==> src/rtl/tone_route_sequencer_pkg.sv <==
// Shared codes for the junction tone sequencer: Drive commands, FSM states,
// toneHit bit positions and the tone priority encoder.
package tone_route_sequencer_pkg;

    localparam logic [2:0] TD_HOLD     = 3'd0;
    localparam logic [2:0] TD_STRAIGHT = 3'd1;
    localparam logic [2:0] TD_LEFT     = 3'd2;
    localparam logic [2:0] TD_RIGHT    = 3'd3;
    localparam logic [2:0] TD_BACK     = 3'd4;
    localparam logic [2:0] TD_STOP     = 3'd5;

    localparam int unsigned NUM_TONES     = 5;
    localparam int unsigned TONE_STRAIGHT = 0;
    localparam int unsigned TONE_LEFT     = 1;
    localparam int unsigned TONE_RIGHT    = 2;
    localparam int unsigned TONE_BACK     = 3;
    localparam int unsigned TONE_STOP     = 4;

    typedef enum logic [1:0] {
        TS_IDLE    = 2'd0,
        TS_LISTEN  = 2'd1,
        TS_DECIDED = 2'd2
    } ts_state_e;

    // STOP > BACK > RIGHT > LEFT > STRAIGHT; TD_HOLD when nothing is set.
    function automatic logic [2:0] tone_priority(input logic [NUM_TONES-1:0] hits);
        if (hits[TONE_STOP])          return TD_STOP;
        else if (hits[TONE_BACK])     return TD_BACK;
        else if (hits[TONE_RIGHT])    return TD_RIGHT;
        else if (hits[TONE_LEFT])     return TD_LEFT;
        else if (hits[TONE_STRAIGHT]) return TD_STRAIGHT;
        return TD_HOLD;
    endfunction

endpackage

==> src/rtl/tone_vote_counter.sv <==
// Per-tone hit counter for one voting window; flags the strobe whose
// increment brings the count up to THRESH.
module tone_vote_counter
    import tone_route_sequencer_pkg::*;
#(
    parameter int unsigned WINDOW = 16,
    parameter int unsigned THRESH = 10
) (
    input  logic                         clk,
    input  logic                         rst,
    input  logic                         clear,
    input  logic                         inc,
    output logic [$clog2(WINDOW+1)-1:0]  count,
    output logic                         atThresh
);

    localparam int unsigned CW = $clog2(WINDOW + 1);

    logic [CW-1:0] count_q;

    always_ff @(posedge clk) begin
        if (!rst) begin
            count_q <= '0;
        end else if (clear) begin
            count_q <= '0;
        end else if (inc && (count_q != CW'(WINDOW))) begin
            count_q <= count_q + CW'(1);
        end
    end

    assign count    = count_q;
    assign atThresh = inc && (count_q == CW'(THRESH - 1));

endmodule

==> src/rtl/tone_route_sequencer.sv <==
// Junction decision scheduler: votes over detector tone strobes while Drive
// enables detection and issues one registered toneDir command (or a fallback).
module tone_route_sequencer
    import tone_route_sequencer_pkg::*;
#(
    parameter int unsigned WINDOW   = 16,
    parameter int unsigned THRESH   = 10,
    parameter int unsigned TIMEOUT  = 50_000_000,
    parameter logic [2:0]  FALLBACK = TD_STRAIGHT
) (
    input  logic       clk,
    input  logic       rst,
    input  logic       enable,
    input  logic       sampleStrobe,
    input  logic [4:0] toneHit,
    output logic [2:0] toneDir,
    output logic       decided,
    output logic       timedOut,
    output logic [7:0] junctionCount
);

    localparam int unsigned CW = $clog2(WINDOW + 1);
    localparam int unsigned TW = (TIMEOUT > 1) ? $clog2(TIMEOUT) : 1;

    ts_state_e      state_q, state_d;
    logic [2:0]     tone_dir_q, tone_dir_d;
    logic           timed_out_q, timed_out_d;
    logic [7:0]     junction_q, junction_d;
    logic [CW-1:0]  sample_q, sample_d;
    logic [TW-1:0]  timeout_q, timeout_d;

    logic                  vote_clear;
    logic [NUM_TONES-1:0]  vote_inc;
    logic [NUM_TONES-1:0]  at_thresh;
    logic [CW-1:0]         vote_count [NUM_TONES];
    logic                  listening;

    assign listening = (state_q == TS_LISTEN) && enable;
    assign vote_inc  = (listening && sampleStrobe) ? toneHit : '0;

    for (genvar i = 0; i < NUM_TONES; i++) begin : g_vote
        tone_vote_counter #(
            .WINDOW (WINDOW),
            .THRESH (THRESH)
        ) u_vote (
            .clk      (clk),
            .rst      (rst),
            .clear    (vote_clear),
            .inc      (vote_inc[i]),
            .count    (vote_count[i]),
            .atThresh (at_thresh[i])
        );

        assert property (@(posedge clk) disable iff (!rst) vote_count[i] <= CW'(WINDOW));
    end

    always_comb begin
        state_d     = state_q;
        tone_dir_d  = tone_dir_q;
        timed_out_d = timed_out_q;
        junction_d  = junction_q;
        sample_d    = sample_q;
        timeout_d   = timeout_q;
        vote_clear  = 1'b1;

        unique case (state_q)
            TS_IDLE: begin
                tone_dir_d = TD_HOLD;
                sample_d   = '0;
                timeout_d  = '0;
                if (enable) begin
                    state_d     = TS_LISTEN;
                    timed_out_d = 1'b0;
                end
            end
            TS_LISTEN: begin
                if (!enable) begin
                    // Abort wins over any decision or timeout on this cycle.
                    state_d    = TS_IDLE;
                    tone_dir_d = TD_HOLD;
                    sample_d   = '0;
                    timeout_d  = '0;
                end else begin
                    vote_clear = 1'b0;
                    timeout_d  = timeout_q + TW'(1);
                    if (sampleStrobe) begin
                        sample_d = sample_q + CW'(1);
                    end
                    if (|at_thresh) begin
                        state_d    = TS_DECIDED;
                        tone_dir_d = tone_priority(at_thresh);
                        junction_d = junction_q + 8'd1;
                    end else if (timeout_q == TW'(TIMEOUT - 1)) begin
                        state_d     = TS_DECIDED;
                        tone_dir_d  = FALLBACK;
                        timed_out_d = 1'b1;
                        junction_d  = junction_q + 8'd1;
                    end else if (sampleStrobe && (sample_q == CW'(WINDOW - 1))) begin
                        vote_clear = 1'b1;
                        sample_d   = '0;
                    end
                end
            end
            TS_DECIDED: begin
                if (!enable) begin
                    state_d    = TS_IDLE;
                    tone_dir_d = TD_HOLD;
                end
            end
            default: begin
                state_d    = TS_IDLE;
                tone_dir_d = TD_HOLD;
            end
        endcase
    end

    always_ff @(posedge clk) begin
        if (!rst) begin
            state_q     <= TS_IDLE;
            tone_dir_q  <= TD_HOLD;
            timed_out_q <= 1'b0;
            junction_q  <= 8'd0;
            sample_q    <= '0;
            timeout_q   <= '0;
        end else begin
            state_q     <= state_d;
            tone_dir_q  <= tone_dir_d;
            timed_out_q <= timed_out_d;
            junction_q  <= junction_d;
            sample_q    <= sample_d;
            timeout_q   <= timeout_d;
        end
    end

    assign toneDir       = tone_dir_q;
    assign decided       = (state_q == TS_DECIDED);
    assign timedOut      = timed_out_q;
    assign junctionCount = junction_q;

endmodule
==> config.mk <==
export PLATFORM = asap7
export DESIGN_NAME = tone_route_sequencer
export DESIGN_NICKNAME = d
export VERILOG_FILES = /design/src/rtl/tone_route_sequencer_pkg.sv /design/src/rtl/tone_vote_counter.sv /design/src/rtl/tone_route_sequencer.sv
export SDC_FILE = /design/constraint.sdc
export NUM_CORES = 1
export LEC_CHECK = 0
export ABC_AREA = 1
export BUFFER_PORTS_ARGS = -buffer_cell BUFx2_ASAP7_75t_R
export CORE_ASPECT_RATIO = 0.7
export CORE_UTILIZATION = 40
export CORNER = BC
export DETAILED_ROUTE_END_ITERATION = 6
export PLACE_DENSITY = 0.6
export SETUP_SLACK_MARGIN = 5.0
export SLEW_MARGIN = 20
export SYNTH_ARGS = -nofsm -noshare
export SYNTH_HDL_FRONTEND = slang
export SYNTH_SLANG_ARGS = --single-unit
==> constraint.sdc <==
# times in ps, capacitances in fF
create_clock -name clk -period 270 [get_ports clk]
set_clock_uncertainty 15 [all_clocks]
set_input_delay 13.5 -clock clk [delete_from_list [all_inputs] [get_ports clk]]
set_output_delay 13.5 -clock clk [all_outputs]
set_load 5 [all_outputs]
# Word-level counts from Yosys, hierarchy flattened

Index checks and enable logic that the tools add are counted.

Magnitude comparators: 0
Reduce and logical (&&, ||, !) cells: 22
Add/sub/neg operators: 8
Bitwise logic cells: 1
Muxes and demuxes: 46
Div/mod/pow operators: 0
Shift-type cells: 0
$mul: 0
Equality and inequality tests: 20

Operators by type and width:

| cell                                                | number |
|---|---|
| case mux 26 bit (2 select lines)                    | 1 |
| adder 5 x 1 -> 5 bit, second input constant         | 6 |
| equality test 5 x 4 -> 1 bit, second input constant | 6 |
| two-way mux 3 bit                                   | 10 |
| two-way mux 5 bit                                   | 6 |
| adder 26 x 1 -> 26 bit, second input constant       | 1 |
| equality test 26 bit, second input constant         | 1 |
| two-way mux 26 bit                                  | 1 |
| != test 5 bit, second input constant                | 5 |
| two-way mux 1 bit                                   | 17 |
| two-way mux 8 bit                                   | 2 |
| logical AND 1 bit                                   | 13 |
| two-way mux 2 bit                                   | 5 |
| case mux 5 bit (2 select lines)                     | 1 |
| adder 8 x 1 -> 8 bit, second input constant         | 1 |
| != test 2 bit, second input constant                | 4 |
| case mux 2 bit (3 select lines)                     | 1 |
| case mux 3 bit (2 select lines)                     | 1 |
| AND reduction 3 bit                                 | 2 |
| AND reduction 5 bit                                 | 1 |
| OR reduction 5 bit                                  | 1 |
| != test 4 x 2 -> 1 bit, second input constant       | 1 |
| nonzero test 2 bit                                  | 2 |
| equality test 2 x 1 -> 1 bit, second input constant | 1 |
| other kinds (7)                                     | 7 |

Memory bits (read-only): 0
Bits in registers: 70
Bits in latches: 0
Memories kept: 0
Bits in writable memories: 0
Output and inout port bits: 13
Input port bits: 9

# Logic depth before layout (Yosys ltp)

Gate-level depths: netlist (run 1).

Depth in word-level cells: 17
Gate-level depth with buffers: 11
Gate-level depth less buffers: 10

# Modules after synthesis

From an unflattened synthesis (run 1), not the netlist that was laid out.

Cell total of the unflattened synthesis: 570
Area, all modules: 68.395 µm²

Modules (own cells, without submodules):

| module               | area each (µm²) | sequential area each (µm²) | instances | cells an instance |
|---|---|---|---|---|
| tone_route_sequencer | 42.880          | 13.122                     | 1         | 360 |
| tone_vote_counter    | 5.103           | 1.458                      | 5         | 42 |

# Worst setup path after synthesis (run 1)

Ideal clock, no wire load.

Path type: register to register
Start point: register state_q[1]
End point: register state_q[0]
Cell stages (with the launch flop): 11
Arrival time: 216.6 ps
Clock period less this slack: 246.8 ps
Buffers on the path: 1
Slack: 23.2 ps
Library setup time: 15.2 ps
Cell sequence: DFFHQNx1 NAND2x2 NOR2x2 AND2x4 NAND2x2 NOR2x1 NOR2x2 NAND3x2 BUFx3 INVx1 OA211x2

Cells in the longest elaborated chain, start to end: 9

RTL lines:

| item                            | line                                                   | RTL |
|---|---|---|
| from (decl)                     | tone_route_sequencer.sv:25                             | `ts_state_e state_q, state_d;` |
| from (signal assigned)          | tone_route_sequencer.sv:126                            | `state_q <= state_d;` |
| equality test 2 x 1 -> 1 bit    | tone_route_sequencer.sv:38, tone_route_sequencer.sv:66 |  |
| logical AND 1 bit               | tone_route_sequencer.sv:38                             | `assign listening = (state_q == TS_LISTEN) && enable;` |
| logical AND 1 bit               | tone_route_sequencer.sv:39                             | `assign vote_inc = (listening && sampleStrobe) ? toneHit : '0;` |
| two-way mux 5 bit               | tone_route_sequencer.sv:39                             |  |
| logical AND 1 bit               | tone_vote_counter.sv:32                                | `assign atThresh = inc && (count_q == CW'(THRESH - 1));` |
| OR reduction 5 bit              | tone_route_sequencer.sv:89                             | `if (\|at_thresh) begin` |
| two-way mux 2 bit               | tone_route_sequencer.sv:89                             |  |
| two-way mux 2 bit               | tone_route_sequencer.sv:77                             | `if (!enable) begin` |
| case mux 2 bit (3 select lines) | tone_route_sequencer.sv:66                             | `unique case (state_q)` |

Parallel ways exist; a longest one is shown, timed or not.
A chain may end at the register's enable or synchronous reset.

# Final worst setup path (run 1)

Start point: register timeout_q[0]
End point: register g_vote[1].u_vote.count_q[0]

Cells in the longest elaborated chain, start to end: 6

RTL lines:

| item                                | line                        | RTL |
|---|---|---|
| from (decl)                         | tone_route_sequencer.sv:30  | `logic [TW-1:0] timeout_q, timeout_d;` |
| from (signal assigned)              | tone_route_sequencer.sv:131 | `timeout_q <= timeout_d;` |
| equality test 26 bit                | tone_route_sequencer.sv:93  | `end else if (timeout_q == TW'(TIMEOUT - 1)) begin` |
| two-way mux 1 bit                   | tone_route_sequencer.sv:93  |  |
| two-way mux 1 bit                   | tone_route_sequencer.sv:89  |  |
| two-way mux 1 bit                   | tone_route_sequencer.sv:77  |  |
| two-way mux 1 bit                   | tone_route_sequencer.sv:66  |  |
| OR reduction 2 bit (no source line) | -                           |  |
| to (signal assigned)                | tone_vote_counter.sv:27     | `count_q <= count_q + CW'(1);` |
| to (decl)                           | tone_vote_counter.sv:19     | `logic [CW-1:0] count_q;` |

No other way between the ends.

==> impl_metrics.py, run 1 <==
metrics = {
    "timing": {
        "fmax_ghz": 4.00,
        "setup_viol_count_final": 0,
        "finalSetupTns_ps": 0,
        "whs_ps": 2.74,
        "period_minus_slack_ps": 250,
        "maxSlewViolCount": 0,
        "final_hold_viol_count": 0,
        "worst_pin_slew_ps": 64.5,
        "max-slew-margin-rel": 0.799,
        "finalCritPeriodShare": 0.925,
        "rsz0062_at_grt": "false",
    },
    "critical_path": {
        "crit_start": "timeout_q[0]",
        "reg2regPathDepth": 10,
        "reg2reg_slack_ps": 20,
        "r2r_start": "timeout_q[0]",
        "crit_end": "g_vote[1].u_vote.count[0]",
        "cp-end-kind": "register",
        "cp_max_fo": 15,
        "cp.required_ps": 300,
        "cp-start-kind": "register",
        "path_class": "reg -> reg",
        "reg2reg_to": "g_vote[1].u_vote.count[0]",
        "arrival_ps": 280,
    },
    "logic_synthesis": {
        "ys_async_sr_fraction": 0,
        "synth_nets": 492,
        "syn_inst": 483,
        "synthFlopType": "DFFHQNx1",
        "yosysSeqAreaShare": 0.334,
        "ys_types": 34,
        "synth_area_per_cell_um2": 0.126,
        "synth-seq-cells": 70,
        "ys_warn_count": 1,
        "synth_area_um2": 61.1,
    },
    "grt": {
        "grt_max_degree": 23,
        "grt_pass1_wl_mm": 1.68,
        "grt_pass1_vias": 3737,
        "grtUsageTotal": 0.0624,
        "overflow": 0,
    },
    "flow_run": {
        "cap_violations": 0,
    },
    "routing": {
        "drt-initial-drc-count": 62,
        "wirelength_um": 988,
        "remaining_drc_errors": 0,
        "final_antenna_net_count": 0,
        "wire_per_inst_um": 1.63,
        "vias": 3869,
        "drt-pass1-iter-count": 3,
        "viasPerCell": 6.36,
    },
    "die": {
        "rows": 37,
        "core_um2": 147,
        "die_x_um": 16.8,
        "boundaryPins": 22,
        "die_area_um2": 207,
        "start_util": 0.415,
        "die_y_um": 12.3,
    },
    "placement": {
        "numPortBuffers": 21,
        "post-place-cells": 575,
        "place_hpwl_um": 726,
        "place_congestion": 0.555,
    },
    "clock_network": {
        "clkTransAtPathRegs_ps": 16,
        "clock_path_buffers": 2,
        "numCtsBuffers": 9,
        "cts_tree": "done",
        "post_cts_resize_count": 0,
        "cts_max_level": 3,
        "cts_root_buf": "BUFx4",
        "clock_latency_ps": 47,
        "cts_sinks": 70,
    },
    "finish": {
        "finish.net_count": 539,
        "areaGrowthSynthToFinish_pct": 10.2,
        "final_cell_count_no_fill": 608,
        "layout_common_cells": "78 x INVx1, 70 x DFFHQNx1, 58 x NAND2x1",
        "diodes": 0,
        "layout_commonest_cell": "INVx1",
        "final_layout_size_suffix_gt1_frac": 0.296,
    },
    "min_path": {
        "hold_class": "in -> reg",
    },
    "pwr": {
        "p_leak_nw": 42.2,
        "vdd_ir_drop_max_mv": 2.67,
        "powerDensity_nw_per_um2": 10300,
        "finalPower_mw": 0.695,
    },
    "run_status": {
        "status": "complete, no violations",
    },
}
## layer usage
layer / vias up / wire length [um] / track usage
M1: 1638 / - / -
M2: 2082 / 457 / 0.152
M3: 125 / 446 / 0.114
M4: 24 / 61 / 0.0236
M5: 0 / 22 / 0.0157
M6: 0 / 0 / 0
M7: - / 0 / 0
## registers in the layout, summed over array words and instances, names as in the netlist
name                 cells
junctionCount            8
timedOut                 1
sample_q                 5
state_q                  2
g_vote.u_vote.count     25
timeout_q               26
toneDir                  3
## synthesized netlist by cell type (all sizes together), types with 12 or more instances
| cell type | count | share of area |
|---|---|---|
| BUF | 12 | 0.022 |
| OAI21 | 17 | 0.032 |
| NAND3 | 17 | 0.047 |
| INV | 78 | 0.056 |
| AO21 | 18 | 0.026 |
| NOR2 | 66 | 0.11 |
| AOI21 | 24 | 0.046 |
| AND2 | 14 | 0.021 |
| AND3 | 22 | 0.032 |
| XOR2 | 29 | 0.076 |
| DFFHQN | 70 | 0.33 |
| NAND2 | 61 | 0.090 |
| OA21 | 13 | 0.022 |
## metrics by stage
step	utilization	worst slack, ps	cell area, um^2
floorplan	-	23.2	61.1
global placement	0.436	19.2	64.3
detailed placement	0.436	15.9	64.3
CTS	0.455	13.6	67.0
global route	0.457	9.63	67.3
finish	0.457	20.3	67.3
## area by class of cell
cell class / instances / area [um^2]
Inverter: 78 / 3.41
Sequential cell: 70 / 20.4
Timing Repair Buffer: 48 / 3.79
Clock buffer: 15 / 1.60
Fill cell: 765 / 80.0
Multi-Input combinational cell: 323 / 35.9
Tap cell: 74 / 2.16
## worst min-delay path by stage
stage,cells past startpoint,to,startpoint
3_3_place_gp,1,timedOut,timedOut
4_1_cts,6,g_vote[0].u_vote.count[4],toneHit[0]
3_5_place_dp,1,timedOut,timedOut
6_report,6,toneDir[2],toneHit[3]
5_1_grt,6,g_vote[0].u_vote.count[4],toneHit[0]
2_1_floorplan,2,state_q[1],enable
## where the power goes
group | switching (mW) | internal, mW
clock network | 0.133 | 0.136
registers | 0.000972 | 0.390
logic | 0.0214 | 0.0129
## what timing repair did
| item | 4_1_cts | 5_1_grt |
|---|---|---|
| hold endpoints to repair | 24 | 0 |
| setup buffers | 0 | 3 |
| endpoints found under the setup margin | 0 | 1 |
| hold buffers | 15 | 0 |
## cell families after synthesis
logic type,share of synthesized area
AO/OA/AOI/OAI,0.170
AND/OR/NAND/NOR,0.334
XOR/XNOR,0.0843
buffers and inverters,0.0778
flip-flops,0.334
## critical path, cell delays in order, from the launching register on
cell	delay [ps]
DFFHQNx1	44
NOR2x1	19
NAND2x1	20
NOR2x1	15
AND2x2	26
NAND3x1	20
NAND3x2	13
OAI21x1	15
BUFx6f	24
AOI211x1	12
BUFx2	17
No activity file was read; power rests on OpenSTA's default activity.
==> inputs of run 2 (changes only) <==
--- a/config.mk
+++ b/config.mk
@@ -7,11 +7,13 @@
 export LEC_CHECK = 0
 export ABC_AREA = 1
 export BUFFER_PORTS_ARGS = -buffer_cell BUFx2_ASAP7_75t_R
+export CELL_PAD_IN_SITES_DETAIL_PLACEMENT = 1
+export CELL_PAD_IN_SITES_GLOBAL_PLACEMENT = 2
 export CORE_ASPECT_RATIO = 0.7
 export CORE_UTILIZATION = 40
 export CORNER = BC
 export DETAILED_ROUTE_END_ITERATION = 6
-export PLACE_DENSITY = 0.6
+export PLACE_DENSITY = 0.82
 export SETUP_SLACK_MARGIN = 5.0
 export SLEW_MARGIN = 20
 export SYNTH_ARGS = -nofsm -noshare
==> impl_metrics.py, run 2 (synthesis results as in run 1) <==
metrics = {
    "grt": {
        "busiest_layer": "M2",
        "grt_pass1_wl_mm": 1.82,
        "grtUsageTotal": 0.0687,
        "grt_pass1_vias": 3876,
        "grt_util_m2": 0.177,
        "grtUsagem3": 0.119,
        "overflow": 0,
        "grt_use_m4": 0.0246,
        "grt_max_degree": 23,
    },
    "timing": {
        "finalSetupTns_ps": 0,
        "final_hold_viol_count": 0,
        "fmax_ghz": 3.94,
        "finalWorstSetupSlack_ps": 16.5,
        "worst_pin_slew_ps": 64.6,
        "finalCritPeriodShare": 0.939,
        "max-slew-margin-rel": 0.798,
        "rsz0062_at_grt": "false",
        "period_minus_slack_ps": 254,
        "setup_viol_count_final": 0,
        "maxSlewViolCount": 0,
    },
    "critical_path": {
        "cp.required_ps": 291,
        "cp_cell_sequence": "NOR2x1 -> NAND2x1 -> NOR2x1 -> AND2x2 -> NAND3x1 -> NAND3x2 -> BUFx4f -> OAI21x1 -> NAND2x1 -> AOI21x1",
        "slowest_delay_ps": 44,
        "arrival_ps": 274,
        "critPathSlowestCell": "DFFHQNx1",
        "cp-start-kind": "register",
        "cp_max_fo": 10,
        "path_delay_family": "simple AND/OR/NAND/NOR gates",
        "path_class": "reg -> reg",
        "cp-end-kind": "register",
        "worst-path-buf-inv": 1,
    },
    "clock_network": {
        "cts_sinks": 70,
        "clock_path_buffers": 2,
        "cts_tree": "done",
        "cts_max_level": 3,
        "clkTransAtPathRegs_ps": 19,
        "numCtsBuffers": 9,
        "clock_latency_ps": 49,
        "cts_root_buf": "BUFx4",
    },
    "die": {
        "die_x_um": 16.8,
        "die_y_um": 12.3,
        "core_um2": 147,
        "rows": 37,
        "boundaryPins": 22,
        "die_area_um2": 207,
        "start_util": 0.415,
    },
    "placement": {
        "place_congestion": 0.537,
        "numPortBuffers": 21,
        "pre_cts_ws_ps": 15.9,
        "place_hpwl_um": 812,
        "post-place-cells": 575,
    },
    "pwr": {
        "power_frac_comb": 0.042,
        "p_clk_frac": 0.486,
        "powerDensity_nw_per_um2": 12200,
        "p_sw_frac": 0.214,
        "p_leak_nw": 42.8,
        "power.switching_mw": 0.177,
        "intPower_mw": 0.650,
        "vdd_ir_drop_max_mv": 3.55,
        "seqPwrFrac": 0.472,
        "finalPower_mw": 0.828,
    },
    "finish": {
        "largest_reg_flops": 26,
        "diodes": 0,
        "final_layout_size_suffix_gt1_frac": 0.292,
        "layout_common_cells": "78 x INVx1, 70 x DFFHQNx1, 58 x NAND2x1",
        "areaGrowthSynthToFinish_pct": 11.2,
        "utilization": 0.461,
        "top_register": "timeout_q",
        "layout_commonest_cell": "INVx1",
        "final_cell_count_no_fill": 605,
        "finish.net_count": 535,
    },
    "routing": {
        "dr_wl_m3_um": 459,
        "remaining_drc_errors": 0,
        "viasPerCell": 6.53,
        "drt-pass1-iter-count": 4,
        "wl_m2_um": 545,
        "wire_per_inst_um": 1.80,
        "m4WireLength_um": 62,
        "vias": 3949,
        "final_antenna_net_count": 0,
        "wirelength_mm": 1.09,
        "drt-initial-drc-count": 65,
    },
    "flow_run": {
        "cap_violations": 0,
    },
    "min_path": {
        "hold_class": "in -> reg",
    },
    "run_status": {
        "status": "complete, no violations",
    },
}
-- run 2: path summary, 6_finish.rpt --
kind                            slack [ps]                        end          from  cells past startpoint
worst max-delay path                    16                 toneDir[0]  timeout_q[0]                     10
worst min-delay path                     2  g_vote[0].u_vote.count[4]    toneHit[0]                      6
worst max register to register          16                 toneDir[0]  timeout_q[0]                     10
worst min register to register          22                   timedOut      timedOut                      1
-- run 2: stage by stage --
stage	instance area [um^2]	hold WS (ps)
6_report	67.9	2.38
5_1_grt	67.9	1.08
4_1_cts	67.9	0.582
3_5_place_dp	64.3	21.4
3_3_place_gp	64.3	21.4
2_1_floorplan	61.1	7.07
-- run 2: metal layers --
metal | vias to the layer above | part of all wire
M1 | 1631 | -
M2 | 2196 | 0.50
M5 | 0 | 0.018
M7 | - | 0
M4 | 23 | 0.057
M3 | 99 | 0.42
M6 | 0 | 0
-- run 2: timing repair --
item | in CTS | in global routing
hold endpoints to repair | 26 | 0
setup endpoints to repair | 0 | 3
setup buffers | 0 | 0
hold buffers | 14 | 0
resized for setup | 0 | 1
-- run 2: final cells by class --
class / count / area (um^2)
Clock inverter: 1 / 0.102
Sequential cell: 70 / 20.4
Timing Repair Buffer: 44 / 3.43
Tap cell: 74 / 2.16
Multi-Input combinational cell: 323 / 35.9
Clock buffer: 15 / 2.49
Fill cell: 937 / 79.4
Inverter: 78 / 3.41
-- run 2: tightest hold or removal path, delay by kind of cell --
family / cells / cell delay [ps]
simple gates: 2 / 15
buf+inv: 2 / 21
compound gates: 2 / 28
-- run 2: power by group through the flow --
stage	combinational [mW]	clock, mW	sequential, mW
6_report	0.0345	0.403	0.391
5_1_grt	0.0363	0.420	0.390
4_1_cts	0.0349	0.407	0.391
3_5_place_dp	0.0308	0	0.406
3_3_place_gp	0.0307	0	0.406
2_1_floorplan	0.0252	0	0.405
==> inputs of run 3 (changes only) <==
--- a/config.mk
+++ b/config.mk
@@ -13,9 +13,12 @@
 export CORE_UTILIZATION = 40
 export CORNER = BC
 export DETAILED_ROUTE_END_ITERATION = 6
-export PLACE_DENSITY = 0.82
+export PLACE_DENSITY = 0.83
 export SETUP_SLACK_MARGIN = 5.0
+export SKIP_LAST_GASP = 1
 export SLEW_MARGIN = 20
 export SYNTH_ARGS = -nofsm -noshare
 export SYNTH_HDL_FRONTEND = slang
+export SYNTH_HIERARCHICAL = 1
+export SYNTH_MINIMUM_KEEP_SIZE = 0
 export SYNTH_SLANG_ARGS = --single-unit
==> impl_metrics.py, run 3 <==
metrics = {
    "run_status": {
        "status": "finished, violations left",
        "violations": "setup timing",
    },
    "clock_network": {
        "cts_sinks": 70,
        "cts_root_buf": "BUFx4",
        "clock_latency_ps": 48,
        "clkTransAtPathRegs_ps": 17,
        "numCtsBuffers": 9,
        "clock_path_buffers": 2,
        "cts_tree": "done",
        "cts_max_level": 3,
    },
    "min_path": {
        "hold_class": "in -> reg",
    },
    "timing": {
        "maxSlewViolCount": 0,
        "finalWorstSetupSlack_ps": -5.19,
        "period_minus_slack_ps": 275,
        "finalSetupTns_ps": -30.2,
        "worst_pin_slew_ps": 83.1,
        "max-slew-margin-rel": 0.740,
        "final_hold_viol_count": 0,
        "setup_viol_count_final": 14,
        "fmax_ghz": 3.63,
        "finalCritPeriodShare": 1.02,
        "rsz0062_at_grt": "true",
    },
    "critical_path": {
        "slowest_delay_ps": 43,
        "critPathSlowestCell": "DFFHQNx1",
        "cp.required_ps": 295,
        "path_class": "reg -> reg",
        "cp-start-kind": "register",
        "cp_cell_sequence": "INVx2 -> AND3x4 -> AND3x4 -> AND4x2 -> INVx1 -> AND4x2 -> OAI21x1 -> NAND2x2 -> INVx5 -> NOR2x2 -> OR2x6 -> INVx4 -> OAI21x1 -> NOR2x2",
        "path_delay_family": "simple AND/OR/NAND/NOR gates",
        "cp_max_fo": 6,
        "arrival_ps": 300,
        "worst-path-buf-inv": 4,
        "cp-end-kind": "register",
    },
    "die": {
        "die_x_um": 17.6,
        "core_um2": 168,
        "die_area_um2": 227,
        "boundaryPins": 22,
        "rows": 40,
        "die_y_um": 12.9,
        "start_util": 0.406,
    },
    "logic_synthesis": {
        "syn_inst": 565,
        "synth_nets": 574,
        "synth_area_um2": 68.2,
        "ys_warn_count": 37,
        "synth_area_per_cell_um2": 0.121,
    },
    "grt": {
        "grtUsageTotal": 0.0785,
        "grtUsagem3": 0.146,
        "overflow": 0,
        "busiest_layer": "M2",
        "grt_pass1_wl_mm": 2.28,
        "grt_use_m4": 0.0226,
        "grt_pass1_vias": 4644,
        "grt_util_m2": 0.198,
        "grt_max_degree": 24,
    },
    "routing": {
        "vias": 4756,
        "wirelength_mm": 1.38,
        "wl_m2_um": 648,
        "dr_wl_m3_um": 624,
        "wire_per_inst_um": 1.95,
        "drt-initial-drc-count": 60,
        "remaining_drc_errors": 0,
        "final_antenna_net_count": 0,
        "viasPerCell": 6.73,
        "m4WireLength_um": 81,
        "drt-pass1-iter-count": 4,
    },
    "placement": {
        "numPortBuffers": 21,
        "place_hpwl_mm": 1.05,
        "place_congestion": 0.536,
    },
    "pwr": {
        "finalPower_mw": 0.760,
        "vdd_ir_drop_max_mv": 4.30,
        "p_leak_nw": 52.1,
        "powerDensity_nw_per_um2": 9750,
    },
    "finish": {
        "layout_commonest_cell": "INVx1",
        "layout_common_cells": "71 x INVx1, 70 x DFFHQNx1, 65 x NOR2x1",
        "largest_reg_flops": 26,
        "top_register": "timeout_q",
        "final_layout_size_suffix_gt1_frac": 0.349,
        "diodes": 0,
        "areaGrowthSynthToFinish_pct": 14.3,
        "finish.net_count": 631,
    },
    "flow_run": {
        "cap_violations": 0,
    },
}
-- run 3: cell count changes in the layout (fill, tap and decap cells not counted), moves of 10 or more --
cell     previous run  this run
NAND2x2             3        26
BUFx3               7        38
AND4x2              0        11
OAI21x1            17        27
INVx2               0        18
AOI21x1            24        54
XOR2x2             28        10
NOR2x1             47        65
-- run 3: cell type report --
type / count / area, um^2
Clock buffer: 15 / 1.92
Clock inverter: 1 / 0.0729
Fill cell: 1139 / 90.0
Inverter: 95 / 4.69
Multi-Input combinational cell: 377 / 42.5
Sequential cell: 70 / 20.4
Tap cell: 80 / 2.33
Timing Repair Buffer: 69 / 6.02
-- run 3: worst paths after layout --
kind	slack (ps)	endpoint	cells past startpoint	from
setup / recovery	-5	g_vote[2].u_vote/count[0]	14	state_q[0]
hold / removal	5	g_vote[3].u_vote/count[1]	6	toneHit[3]
setup reg to reg	-5	g_vote[2].u_vote/count[0]	14	state_q[0]
hold reg to reg	22	timedOut	1	timedOut
-- run 3: routing by layer --
metal,up-vias,share of wire
M1,1928,-
M2,2655,0.47
M3,157,0.45
M4,16,0.059
M5,0,0.015
M6,0,0
M7,-,0
-- run 3: worst register-to-register path: cells and delay by family (launching register included) --
family / cells / stage delay (ps)
simple gates: 8 / 155
flops: 1 / 43
buf+inv: 4 / 35
compound gates: 2 / 21
-- run 3: repair_timing --
action / CTS / global route
pin swaps: 17 / 10
endpoints found under the hold margin: 18 / 0
resized for setup: 13 / 3
setup buffers: 4 / 1
gates cloned: 0 / 0
endpoints found under the setup margin: 40 / 34
hold buffers: 4 / 0
-- run 3: stage by stage --
step            util  cells  setup WS [ps]  instance area (um^2)  hold WS (ps)
5_1_grt        0.464    707          -13.8                  77.9          3.01
2_1_floorplan      -    565          -56.7                  69.8          9.10
6_report       0.464    707          -5.19                  77.9          4.93
3_3_place_gp   0.445    683          -16.0                  74.7          21.4
4_1_cts        0.462    706          -3.11                  77.7          2.28
3_5_place_dp   0.445    683          -22.7                  74.7          21.8
-- run 3: where the power goes --
| part | switching, mW | leakage [nW] | total, mW | internal (mW) |
|---|---|---|---|---|
| sequential | 0.000860 | 11.5 | 0.391 | 0.390 |
| clock | 0.147 | 1.64 | 0.325 | 0.178 |
| combinational | 0.0261 | 38.9 | 0.0438 | 0.0177 |
| total | 0.174 | 52.1 | 0.760 | 0.586 |
